===== src/rtl/slv_guard_rst_seq.sv =====
// slv_guard_rst_seq: per-subordinate reset sequencer that isolates the port, drains, pulses reset,
// waits for the subordinate to leave reset, then reopens the port.
module slv_guard_rst_seq #(
    parameter int unsigned CntWidth     = 16,
    parameter int unsigned MinRstCycles = 8,
    parameter int unsigned EvtCntWidth  = 8
) (
    input  logic                   clk_i,
    input  logic                   rst_ni,
    input  logic                   rst_req_i,
    input  logic [CntWidth-1:0]    drain_budget_i,
    input  logic [CntWidth-1:0]    release_budget_i,
    output logic                   isolate_o,
    input  logic                   isolated_i,
    output logic                   sub_rst_no,
    input  logic                   rst_stat_i,
    output logic                   busy_o,
    output logic                   fault_o,
    output logic                   irq_o,
    input  logic                   irq_clr_i,
    output logic [EvtCntWidth-1:0] rst_cnt_o
);
    typedef enum logic [2:0] {IDLE, ISOLATE, ASSERT, RELEASE, REOPEN, FAULT} state_e;
    localparam logic [CntWidth-1:0] MinCnt = CntWidth'(MinRstCycles - 1);
    state_e                 state_q, state_d;
    logic [CntWidth-1:0]    cnt_q, cnt_d;
    logic                   isolate_q, isolate_d;
    logic                   sub_rst_n_q, sub_rst_n_d;
    logic                   busy_q, busy_d;
    logic                   fault_q, fault_d;
    logic                   irq_q, irq_d;
    logic [EvtCntWidth-1:0] rst_cnt_q, rst_cnt_d;
    always_comb begin
        state_d     = state_q;
        cnt_d       = cnt_q;
        isolate_d   = isolate_q;
        sub_rst_n_d = sub_rst_n_q;
        fault_d     = fault_q;
        irq_d       = irq_clr_i ? 1'b0 : irq_q;
        rst_cnt_d   = rst_cnt_q;
        case (state_q)
            IDLE: if (rst_req_i) begin
                state_d   = ISOLATE;
                cnt_d     = '0;
                isolate_d = 1'b1;
            end
            ISOLATE: if (isolated_i || cnt_q == drain_budget_i) begin
                state_d     = ASSERT;
                cnt_d       = '0;
                sub_rst_n_d = 1'b0;
            end else cnt_d = cnt_q + 1'b1;
            // Counter parks at the minimum so an unresponsive subordinate cannot wrap it.
            ASSERT: if (cnt_q >= MinCnt && rst_stat_i) begin
                state_d     = RELEASE;
                cnt_d       = '0;
                sub_rst_n_d = 1'b1;
            end else if (cnt_q < MinCnt) cnt_d = cnt_q + 1'b1;
            RELEASE: if (!rst_stat_i) state_d = REOPEN;
            else if (cnt_q == release_budget_i) begin
                state_d = FAULT;
                fault_d = 1'b1;
                irq_d   = 1'b1;
            end else cnt_d = cnt_q + 1'b1;
            REOPEN: begin
                state_d   = IDLE;
                isolate_d = 1'b0;
                irq_d     = 1'b1;
                rst_cnt_d = &rst_cnt_q ? rst_cnt_q : rst_cnt_q + 1'b1;
            end
            FAULT: if (irq_clr_i) begin
                state_d     = ASSERT;
                cnt_d       = '0;
                sub_rst_n_d = 1'b0;
                fault_d     = 1'b0;
            end
            default: state_d = IDLE;
        endcase
        busy_d = state_d != IDLE;
    end
    always_ff @(posedge clk_i) begin
        if (!rst_ni) begin
            state_q     <= IDLE;
            cnt_q       <= '0;
            isolate_q   <= 1'b0;
            sub_rst_n_q <= 1'b1;
            busy_q      <= 1'b0;
            fault_q     <= 1'b0;
            irq_q       <= 1'b0;
            rst_cnt_q   <= '0;
        end else begin
            state_q     <= state_d;
            cnt_q       <= cnt_d;
            isolate_q   <= isolate_d;
            sub_rst_n_q <= sub_rst_n_d;
            busy_q      <= busy_d;
            fault_q     <= fault_d;
            irq_q       <= irq_d;
            rst_cnt_q   <= rst_cnt_d;
        end
    end
    assign isolate_o  = isolate_q;
    assign sub_rst_no = sub_rst_n_q;
    assign busy_o     = busy_q;
    assign fault_o    = fault_q;
    assign irq_o      = irq_q;
    assign rst_cnt_o  = rst_cnt_q;
endmodule

===== config.mk =====
export PLATFORM = ihp-sg13g2
export DESIGN_NAME = slv_guard_rst_seq
export DESIGN_NICKNAME = d
export VERILOG_FILES = /design/src/rtl/slv_guard_rst_seq.sv
export SDC_FILE = /design/constraint.sdc
export NUM_CORES = 1
export LEC_CHECK = 0
export BUFFER_PORTS_ARGS = -buffer_cell sg13g2_buf_2
export CAP_MARGIN = 20
export CORE_ASPECT_RATIO = 0.75
export CORE_MARGIN = 25
export CORE_UTILIZATION = 42
export CTS_CLUSTER_DIAMETER = 30
export DETAILED_ROUTE_END_ITERATION = 12
export PLACE_DENSITY = 0.76
export SLEW_MARGIN = 30
export SYNTH_ARGS = -nofsm -noshare
export SYNTH_HDL_FRONTEND = slang
export SYNTH_SLANG_ARGS = --single-unit

===== constraint.sdc =====
create_clock -name clk_i -period 1.75 [get_ports clk_i]
set_input_delay 0.175 -clock clk_i [delete_from_list [all_inputs] [get_ports clk_i]]
set_output_delay 0.175 -clock clk_i [all_outputs]
set_load 0.02 [all_outputs]

* Word-level counts from Yosys, hierarchy flattened
Cells that the tools add are included.
** Operators by class
- $add $sub $neg :: 2
- Reduce and logical (&&, ||, !) cells :: 14
- Muxes and demuxes :: 28
- Bitwise logic cells :: 1
- Order comparisons :: 2
- Equality and inequality tests :: 15
** Operators by type and width (count)
- $mux 16 :: 7
- $pmux 16 s5 :: 1
- $eq 16x16->1 :: 2
- $mux 3 :: 6
- $add 16x1->16 const B :: 1
- $ge 16x3->1 const B :: 1
- $lt 16x3->1 const B :: 1
- $pmux 3 s5 :: 1
- $ne 2x2->1 const B :: 7
- $mux 1 :: 9
- $add 8x1->8 const B :: 1
- $reduce_and 4->1 :: 2
- $reduce_and 8->1 :: 1
- $eq 3x2->1 const B :: 2
- $eq 3x3->1 const B :: 2
- $pmux 1 s2 :: 3
- $reduce_and 6->1 :: 1
- $reduce_bool 3->1 :: 2
- $reduce_bool 5->1 :: 1
- $reduce_and 2->1 :: 2
- $reduce_bool 2->1 :: 2
- $eq 3x1->1 const B :: 1
- $logic_not 3->1 :: 1
- $ne 3x3->1 const B :: 1
- 4 further kinds :: 4
** Word-level totals
- Register bits after elaboration :: 32
- Input bits :: 38
- Output and inout bits :: 13
- Logic and storage cells :: 70

* Logic depth before layout (Yosys ltp)
Gate-level depths: netlist of run 1.
- Depth in word-level cells :: 5
- Mapped depth :: 10
- Mapped depth without buffers :: 6

* Least setup slack after synthesis of run 1
Ideal clock, no wire load.
- Path kind :: flip-flop to flip-flop
- From :: register cnt_q[6]
- To :: register cnt_q[10]
- Library setup time :: 138 ps
- Path slack :: 280 ps
- Stages on the path, launching flop included :: 9
- Buffers on the path :: 2
- Data required time :: 1612 ps
- Arrival time :: 1332 ps
- Clock period less this slack :: 1470 ps
- Cell sequence :: dfrbpq_1 -> or4_1 -> nor3_2 -> nand4_1 -> a221oi_1 -> buf_4 -> nor2b_2 -> buf_8 -> a221oi_1
** On the way
- Cells in the longest elaborated chain, start to end :: 4
- Elaborated cells between the ends (all ways) :: 16
- Those cells by class :: add/sub (1); order compare (2); eq/ne (4); mux (6); reduce/logical (3)
** Ends and longest elaborated chain
- start: declaration :: RTL line 26 : logic [CntWidth-1:0] cnt_q, cnt_d;
- start signal: assignment :: RTL line 92 : cnt_q <= cnt_d;
- $add 16x1->16 (tied with other cells) :: RTL line 51, 57, 63
- $mux 16 (tied with other cells) :: RTL line 59 : else if (cnt_q == release_budget_i) begin
- $mux 16 (tied with other cells) :: RTL line 58 : RELEASE: if (!rst_stat_i) state_d = REOPEN;
- $pmux 16 s5 / $reduce_and 6->1 (equally long branches)
Several ways; a longest one is shown, not always the timed one. The select of a mux whose other input is x is not followed.
A chain may end at the register's enable or synchronous reset.

* Worst setup path after layout of run 1
- From :: register cnt_q[2]
- To :: register cnt_q[14]
Same word-level chain as after synthesis.

==> flow_summary.json, run 1 <==
{
  "finalHoldViolations": 0,
  "ant_nets": 0,
  "drtIter0Drc": 124,
  "power.density_nw_per_um2": 315,
  "layout_min_cycle_time_ns": 1.61,
  "io_buffers": 50,
  "rr_startpoint": "cnt_q[2]",
  "drive_gt1_share_pct": 20.7,
  "end_kind": "register",
  "path_max_fanout": 8,
  "p_leak_nw": 270,
  "cts_sinks": 32,
  "status": "completed",
  "die_width_microns": 163,
  "area_growth_syn_to_layout_pct": 21.4,
  "fanout_violations": 0,
  "ys_seq_area_share_pct": 39.3,
  "required_ns": 1.82,
  "skew_ns": 0.00601,
  "vias_per_cell": 6.05,
  "dr_wl_metal4_microns": 341,
  "cp-startpoint": "cnt_q[2]",
  "fin_crit_sh_pct": 91.8,
  "io_pins": 51,
  "initial_utilization_pct": 45.0,
  "maxCapViolations": 0,
  "path_cells": "xnor2_1 > nand4_1 > nor4_2 > a221oi_1 > buf_1 > a21o_1 > buf_2 > a221oi_1",
  "finalMaxSlewViolations": 0,
  "drt-pass1-iter-count": 4,
  "placementRows": 21,
  "power.total_mw": 1.53,
  "avgSynthCellArea_sq_um": 15.8,
  "grt_start_max_net_pins": 9,
  "syn_area_sq_um": 3990,
  "grt_pass1_vias": 2205,
  "start_kind": "register",
  "hold_start": "rst_ni",
  "ys.flop_type": "dfrbpq_1",
  "worst_pin_slew_ns": 0.224,
  "max-vdd-ir-drop_uv": 7100,
  "synth_cells": 253,
  "cts_buffer_depth": 2,
  "slew_headroom_pct": 91.1,
  "htree_levels": 3,
  "drc": 0,
  "overflow": 0,
  "synthDistinctLibCells": 32,
  "top_layer_used": "Metal5",
  "n_tap_cell": 0,
  "routabilityCongestion": 0.581,
  "cts_tree": "done",
  "cpMaxStageDelayCell": "dfrbpq_1",
  "slowest_delay_ns": 0.26,
  "yosysWarnings": 1,
  "wl_metal3_mm": 4.46,
  "max_freq_mhz": 622,
  "clk_pin_slew_ns": 0.03,
  "hold_path.class": "primary input to register",
  "grt.total_usage_pct": 5.49,
  "clkLatencyLatePin_ns": 0.22,
  "crit_type": "register to register",
  "grt_pass1_wl_mm": 13.4,
  "cts_root_buf": "buf_4",
  "nNetsFinal": 397,
  "antenna_cells": 0,
  "place_hpwl_mm": 7.24,
  "synth.top_cell.area_share_pct": 39.3,
  "wl_metal2_mm": 3.96,
  "wl_per_cell_microns": 24.7,
  "cp.arrival_ns": 1.67,
  "fillers": 522,
  "routed_wl_mm": 8.81,
  "cts_hold_buf": 0,
  "setup_tns_ns": 0,
  "dieArea_sq_um": 21900,
  "setup_viol": 0,
  "cpMostUsedCell": "a221oi_1",
  "via_count": 2160,
  "die_height_microns": 134,
  "cts_inserted_buffers": 9,
  "yosysTopAreaCell": "dfrbpq_1",
  "antenna_found_initial": 0,
  "design.core.area_sq_um": 8880,
  "yosys_register_bits": 32,
  "synth.area.top_cells": "dfrbpq_1 (39%), xnor2_1 (14%), a221oi_1 (6.9%)",
  "final_core_util_pct": 54.6
}
## power breakdown
group / internal [mW] / switching [mW] / total (mW)
clock network: 0.188 / 0.161 / 0.349
registers: 1.00 / 0.00779 / 1.01
logic: 0.0743 / 0.0962 / 0.171
## worst max-delay path: cells and delay by family (launching register included)
kind / cells / cell delay, ns
flip-flops: 1 / 0.26
XOR/XNOR: 1 / 0.13
AO/OA/AOI/OAI: 3 / 0.44
buffers and inverters: 2 / 0.26
AND/OR/NAND/NOR: 2 / 0.37
## synthesized netlist by cell type (4+ instances only)
cell type,count
xnor2_1,38
dfrbpq_1,32
inv_1,21
nand3_1,21
a21o_1,19
a221oi_1,19
nor3_1,13
nor2_1,12
nand2_1,11
nand4_1,11
and2_1,7
a21oi_1,6
nor4_1,6
o21ai_1,6
buf_4,4
buf_8,4
nand2b_1,4
## stage by stage
step / cells / setup WS (ns) / cell area, sq um / hold slack [ns]
floorplan: 284 / 0.280 / 4220 / 0.262
global placement: 347 / 0.116 / 4680 / 0.292
detailed placement: 347 / 0.0823 / 4680 / 0.296
CTS: 356 / 0.0700 / 4810 / 0.147
global route: 357 / -0.0133 / 4850 / 0.146
finish: 357 / 0.144 / 4850 / 0.163
## cell type report
type                       instances  area (sq um)  share of cell area (%)
timing repair buffer              76           670                    13.8
multi-input combinational        187          2130                    43.9
tie                               32           232                    4.79
clock buffer                       9           131                    2.70
inverter                          21           114                    2.36
sequential                        32          1570                    32.4
## routing by layer
layer / up-vias / global-route usage, %
Metal3: 73 / 10.2
Metal1: 1109 / -
Metal2: 972 / 11.9
Metal4: 6 / 0.0420
Metal5: - / 0
## path summary, 6_finish.rpt
check	to	cells past startpoint	slack, ns
min reg2reg	rst_cnt_o[7]	2	0.31
min	rst_cnt_o[1]	2	0.16
max	cnt_q[14]	8	0.14
max reg2reg	cnt_q[14]	8	0.14
## cell families (layout without fill, tap and decap cells)
group	count (synthesis)	count (layout)	synth area share [%]
compound gates	52	52	16.2
xor+xnor	38	38	13.8
buf+inv	33	106	7.63
flops	32	32	39.3
other cells	1	32	0.182
simple gates	97	97	22.9
## placed cells by master, fill, tap and decap left out, types with 2 or more instances in the layout
| master | netlist | layout |
|---|---|---|
| nand3_1 | 21 | 21 |
| a21o_1 | 19 | 19 |
| nor4_1 | 6 | 5 |
| buf_1 | 2 | 19 |
| nor2b_1 | 2 | 2 |
| nand3b_1 | 2 | 2 |
| nand2_1 | 11 | 10 |
| nor2_1 | 12 | 12 |
| and2_1 | 7 | 7 |
| dfrbpq_2 | 0 | 2 |
| nand2b_1 | 4 | 4 |
| nand4_1 | 11 | 11 |
| dfrbpq_1 | 32 | 30 |
| nor3_1 | 13 | 13 |
| inv_1 | 21 | 21 |
| buf_4 | 4 | 9 |
| o21ai_1 | 6 | 6 |
| nor4_2 | 1 | 2 |
| tiehi | 1 | 32 |
| a221oi_1 | 19 | 19 |
| xnor2_1 | 38 | 38 |
| a21oi_1 | 6 | 6 |
| nand2_2 | 1 | 2 |
| buf_2 | 1 | 56 |
| a22oi_1 | 2 | 2 |
## state kept, by name, indices dropped and copies added, names as in the netlist
register,flops
sub_rst_no,1
state_q,3
irq_o,1
isolate_o,1
fault_o,1
cnt_q,16
busy_o,1
rst_cnt_o,8
## what timing repair did
action / CTS / global route
setup buffers: 0 / 1
setup endpoints to repair: 0 / 16
resized for setup: 0 / 9
Note: power is estimated with default switching activity, not from simulation.
==> inputs of run 2 (changes only) <==
CORE_MARGIN = 22   (was 25)
==> run 2 against run 1 <==
  * Sequential share of layout area is 0.12 points higher
  * Worst hold slack lost 0.018 ns
  * Via count shrank 0.46%
  * Flip-flop and latch count did not move
  * Worst setup slack worse by 0.027 ns
  * Largest power group unchanged
==> flow_summary.json, run 2 (same netlist as run 1, synthesis figures left out) <==
{
  "overflow": 0,
  "slew_headroom_pct": 89.0,
  "cts_tree": "done",
  "layout_min_cycle_time_ns": 1.63,
  "cts_buffer_depth": 2,
  "drive_gt1_share_pct": 19.8,
  "start_kind": "register",
  "nNetsFinal": 398,
  "placementRows": 22,
  "status": "completed",
  "seq_power_share_pct": 66.0,
  "setup_viol": 0,
  "design.core.area_sq_um": 9340,
  "cts_root_buf": "buf_4",
  "cts_sinks": 32,
  "hold_path.class": "primary input to register",
  "io_buffers": 50,
  "netSwitchingFraction_pct": 17.7,
  "ant_nets": 0,
  "finalMaxSlewViolations": 0,
  "max_freq_mhz": 612,
  "path_max_fanout": 6,
  "drt-pass1-iter-count": 4,
  "die_height_microns": 128,
  "drtIter0Drc": 164,
  "dieArea_sq_um": 20100,
  "cpMaxStageDelayCell": "nor4_2",
  "p_sw_mw": 0.271,
  "largest_register_ffs": 16,
  "n_tap_cell": 0,
  "path_cells": "buf_1 > xnor2_1 > nand4_1 > nor4_2 > a221oi_1 > buf_2 > buf_1 > a21o_1 > a221oi_1",
  "grt_pass1_wl_mm": 13.0,
  "cp.arrival_ns": 1.69,
  "area_growth_syn_to_layout_pct": 20.9,
  "antenna_cells": 0,
  "layout_common_cells": "buf_2 (55), xnor2_1 (38), tiehi (32)",
  "initial_utilization_pct": 42.8,
  "power.density_nw_per_um2": 317,
  "crit_type": "register to register",
  "cts_hold_buf": 0,
  "fin_crit_sh_pct": 93.3,
  "htree_levels": 3,
  "grt_pass1_vias": 2153,
  "power_frac_clock_pct": 23.5,
  "cp-startpoint": "cnt_q[6]",
  "hold_start": "rst_ni",
  "maxCapViolations": 0,
  "rr_startpoint": "cnt_q[6]",
  "io_pins": 51,
  "routed_wl_mm": 8.39,
  "end_kind": "register",
  "p_leak_nw": 302,
  "die_width_microns": 157,
  "clk_pin_slew_ns": 0.04,
  "rsz0062_at_grt": "false",
  "clkLatencyLatePin_ns": 0.23,
  "finalHoldViolations": 0,
  "via_count": 2150,
  "cts_inserted_buffers": 9,
  "antenna_found_initial": 0,
  "skew_ns": 0.00779,
  "grt.total_usage_pct": 5.78,
  "vias_per_cell": 6.01,
  "max_flop_register": "cnt_q",
  "drc": 0,
  "final_core_util_pct": 51.7,
  "place_hpwl_mm": 6.90,
  "r2r_slack_ns": 0.12,
  "power.share.combinational_pct": 10.5,
  "setup_tns_ns": 0,
  "p_int_mw": 1.26,
  "required_ns": 1.81,
  "routabilityCongestion": 0.538,
  "worst_pin_slew_ns": 0.277,
  "max-vdd-ir-drop_uv": 2960,
  "slowest_delay_ns": 0.20,
  "wl_per_cell_microns": 23.4,
  "final_common_cell": "buf_2",
  "fanout_violations": 0,
  "grt_start_max_net_pins": 9
}
-- run 2: changes by cell type in the layout (fill, tap and decap cells not counted) --
cell | before | now
buf_1 | 19 | 21
buf_4 | 9 | 10
nand2_1 | 10 | 11
nand2_2 | 2 | 1
nor4_2 | 2 | 1
buf_8 | 1 | 0
buf_2 | 56 | 55
nor4_1 | 5 | 6
-- run 2: metrics by stage --
stage / power [mW] / hold WS (ns) / cells / setup WS (ns) / area [sq um]
global route: 1.58 / 0.137 / 358 / 0.00713 / 4830
finish: 1.53 / 0.145 / 358 / 0.117 / 4830
global placement: 1.17 / 0.293 / 346 / 0.116 / 4660
detailed placement: 1.17 / 0.296 / 346 / 0.0666 / 4660
floorplan: 1.13 / 0.262 / 284 / 0.280 / 4220
CTS: 1.53 / 0.144 / 355 / 0.0538 / 4790
-- run 2: final cells by class --
class,count,area [sq um]
Clock buffer,9,131
Fill cell,545,4510
Inverter,21,114
Multi-Input combinational cell,187,2110
Sequential cell,32,1570
Tie cell,32,232
Timing Repair Buffer,77,666
-- run 2: path summary, 6_finish.rpt --
kind                  end  depth (start not counted)
max             cnt_q[13]                          9
min          rst_cnt_o[5]                          2
max reg2reg     cnt_q[13]                          9
min reg2reg     isolate_o                          2
-- run 2: timing repair --
| item | CTS | global route |
|---|---|---|
| endpoints found under the setup margin | 0 | 16 |
| setup buffers | 0 | 3 |
| gates resized for setup | 0 | 7 |
-- run 2: power groups by stage --
stage / Sequential (mW) / Clock [mW] / Combinational, mW
after CTS: 1.01 / 0.366 / 0.153
after detailed placement: 1.02 / 0 / 0.152
after global routing: 1.01 / 0.391 / 0.176
final: 1.01 / 0.359 / 0.161
after global placement: 1.02 / 0 / 0.149
after floorplan: 1.02 / 0 / 0.114
-- run 2: routing by layer --
layer   GRT usage [%]  routed length (microns)  up-vias
Metal5              0                        0        -
Metal4              0                      185        0
Metal3           9.54                     3960       56
Metal2           14.2                     4240      982
Metal1              -                        -     1112
-- run 2: worst max-delay path, delay by kind of cell (launching register included) --
kind | cells | cell delay, ns
and+or+nand+nor | 2 | 0.37
DFF | 1 | 0.19
AOI/OAI and AO/OA | 3 | 0.46
xor gates and xnor gates | 1 | 0.11
buffers and inverters | 3 | 0.35
==> inputs of run 3 (changes only) <==
ABC_AREA = 1   (was unset)
==> run 3 against run 2 <==
  * Final area is 2.6% lower
  * Sequential share of layout area is 0.78 points higher
  * Clock power hardly changed
  * Register-to-register slack better by 0.06 ns
  * Combinational power is 5% lower
  * Worst setup slack better by 0.062 ns
  * Area after synthesis is 2.9% lower
  * Wire length is 3.1% lower
  * Sequential power hardly changed
  * Largest power group unchanged
==> flow_summary.json, run 3 <==
{
  "maxCapViolations": 0,
  "wl_metal2_mm": 4.33,
  "nNetsFinal": 427,
  "cts_sinks": 32,
  "yosys_register_bits": 32,
  "syn_area_sq_um": 3880,
  "rr_startpoint": "cnt_q[4]",
  "synthDistinctLibCells": 24,
  "yosysWarnings": 1,
  "rsz0062_at_grt": "false",
  "layout_min_cycle_time_ns": 1.57,
  "final_common_cell": "buf_2",
  "cp_top_family": "simple AND/OR/NAND/NOR gates",
  "cts_hold_buf": 0,
  "cp-startpoint": "cnt_q[4]",
  "worst_pin_slew_ns": 0.298,
  "grt_pass1_vias": 2104,
  "slew_headroom_pct": 88.1,
  "synth_comb_area_leader": "simple AND/OR/NAND/NOR gates",
  "finalMaxSlewViolations": 0,
  "crit_cells": 14,
  "slowest_delay_ns": 0.29,
  "antenna_cells": 0,
  "required_ns": 1.85,
  "antenna_found_initial": 0,
  "path_cells": "xnor2_1 > nand2_1 > nor2_1 > nand2_1 > nor2_2 > nand2_2 > nand2_2 > nor2_2 > inv_2 > nor2_1 > nor2_2 > inv_2 > buf_1 > nor2_2",
  "cts_inserted_buffers": 9,
  "design.core.area_sq_um": 8760,
  "synth.area.top_cells": "dfrbpq_1 (40%), xnor2_1 (9.0%), nand2_1 (8.0%)",
  "overflow": 0,
  "hold_path.class": "primary input to register",
  "synth_compound_area_share_pct": 7.81,
  "skew_ns": 0.00556,
  "vias_per_cell": 5.20,
  "post-synth-top-count-cell": "nand2_1",
  "worst-path-buf-inv": 3,
  "crit_type": "register to register",
  "grt_start_max_net_pins": 9,
  "io_buffers": 50,
  "die_height_microns": 127,
  "initial_utilization_pct": 44.2,
  "max-vdd-ir-drop_uv": 8470,
  "top_layer_used": "Metal4",
  "cpMostUsedCell": "nor2_2",
  "power.density_nw_per_um2": 324,
  "clkLatencyLatePin_ns": 0.22,
  "dieArea_sq_um": 19700,
  "placementRows": 21,
  "setup_tns_ns": 0,
  "fin_crit_sh_pct": 89.8,
  "cts_root_buf": "buf_4",
  "clk_pin_slew_ns": 0.04,
  "n_tap_cell": 0,
  "max_freq_mhz": 636,
  "via_count": 2014,
  "muxShareOfSynthArea_pct": 0,
  "fanout_violations": 0,
  "max_flop_register": "cnt_q",
  "synth_cells": 291,
  "avgSynthCellArea_sq_um": 13.3,
  "die_width_microns": 155,
  "io_pins": 51,
  "path_max_fanout": 8,
  "setup_viol": 0,
  "routed_wl_mm": 8.12,
  "synth_xor_xnor_area_share_pct": 10.5,
  "end_kind": "register",
  "cpMaxStageDelayCell": "dfrbpq_1",
  "largest_register_ffs": 16,
  "dr_wl_metal4_microns": 71,
  "layout_common_cells": "buf_2 (50), nand2_1 (43), inv_1 (39), nor2_1 (39)",
  "ys.flop_type": "dfrbpq_1",
  "power.total_mw": 1.53,
  "start_kind": "register",
  "yosysTopAreaCell": "dfrbpq_1",
  "drc": 0,
  "synth.top_cell.area_share_pct": 40.4,
  "finalHoldViolations": 0,
  "routabilityCongestion": 0.519,
  "grt_pass1_wl_mm": 13.1,
  "cp.arrival_ns": 1.67,
  "synthTopCellsByCount": "nand2_1 (43), inv_1 (39), nor2_1 (39)",
  "hold_start": "rst_ni",
  "htree_levels": 3,
  "drtIter0Drc": 105,
  "synthSimpleGateAreaFrac_pct": 33.1,
  "area_growth_syn_to_layout_pct": 21.3,
  "cts_tree": "done",
  "whs_path_depth": 2,
  "ant_nets": 0,
  "drive_gt1_share_pct": 22.7,
  "place_hpwl_mm": 6.81,
  "wl_per_cell_microns": 21.0,
  "ys_seq_area_share_pct": 40.4,
  "drt-pass1-iter-count": 5,
  "r2r_cells": 14,
  "grt.total_usage_pct": 5.98,
  "status": "completed",
  "cts_buffer_depth": 2,
  "wl_metal3_mm": 3.72,
  "p_leak_nw": 263
}
## run 3: kinds of logic after synthesis
logic type	after synthesis
AOI/OAI and AO/OA	32
xor gates and xnor gates	28
buffers and inverters	48
DFF	32
other	1
and+or+nand+nor	150
## run 3: stage by stage
step           area (sq um)  hold WS, ns  setup slack [ns]  std cells  util (%)
2_1_floorplan          4100        0.260             0.522        322         -
3_3_place_gp           4550        0.280             0.127        376      51.9
3_5_place_dp           4550        0.279             0.134        376      51.9
4_1_cts                4680        0.129             0.113        385      53.4
5_1_grt                4700        0.119            0.0441        387      53.7
6_report               4700        0.138             0.178        387      53.7
## run 3: cell type report
cell class	instances	area, sq um
clock buffer	9	131
fill	561	4060
inverter	45	256
multi-input combinational	210	1990
sequential	32	1570
tie	32	232
timing repair buffer	59	526
## run 3: timing repair
action | in CTS | in global routing
gates resized for setup | 0 | 2
setup buffers | 0 | 2
hold endpoints to repair | 0 | 0
endpoints found under the setup margin | 0 | 4
## run 3: worst reg2reg max path, delay by kind of cell, from the launching register on
family | cells | stage delay, ns
buffers and inverters | 3 | 0.30
XOR/XNOR | 1 | 0.14
AND/OR/NAND/NOR | 10 | 0.73
flip-flops | 1 | 0.29
## run 3: metal layers
| layer | up-vias | track usage, % |
|---|---|---|
| Metal2 | 879 | 14.7 |
| Metal5 | - | 0 |
| Metal4 | 0 | 0 |
| Metal1 | 1111 | - |
| Metal3 | 24 | 9.81 |
## run 3: report_power, final
part           total [mW]  switching, mW  internal [mW]
combinational       0.153         0.0878         0.0653
clock               0.358          0.170          0.188
sequential           1.01        0.00955           1.00
## run 3: final timing paths
kind	end	slack, ns
setup / recovery	cnt_q[13]	0.18
hold / removal	sub_rst_no	0.14
setup reg to reg	cnt_q[13]	0.18
hold reg to reg	isolate_o	0.29
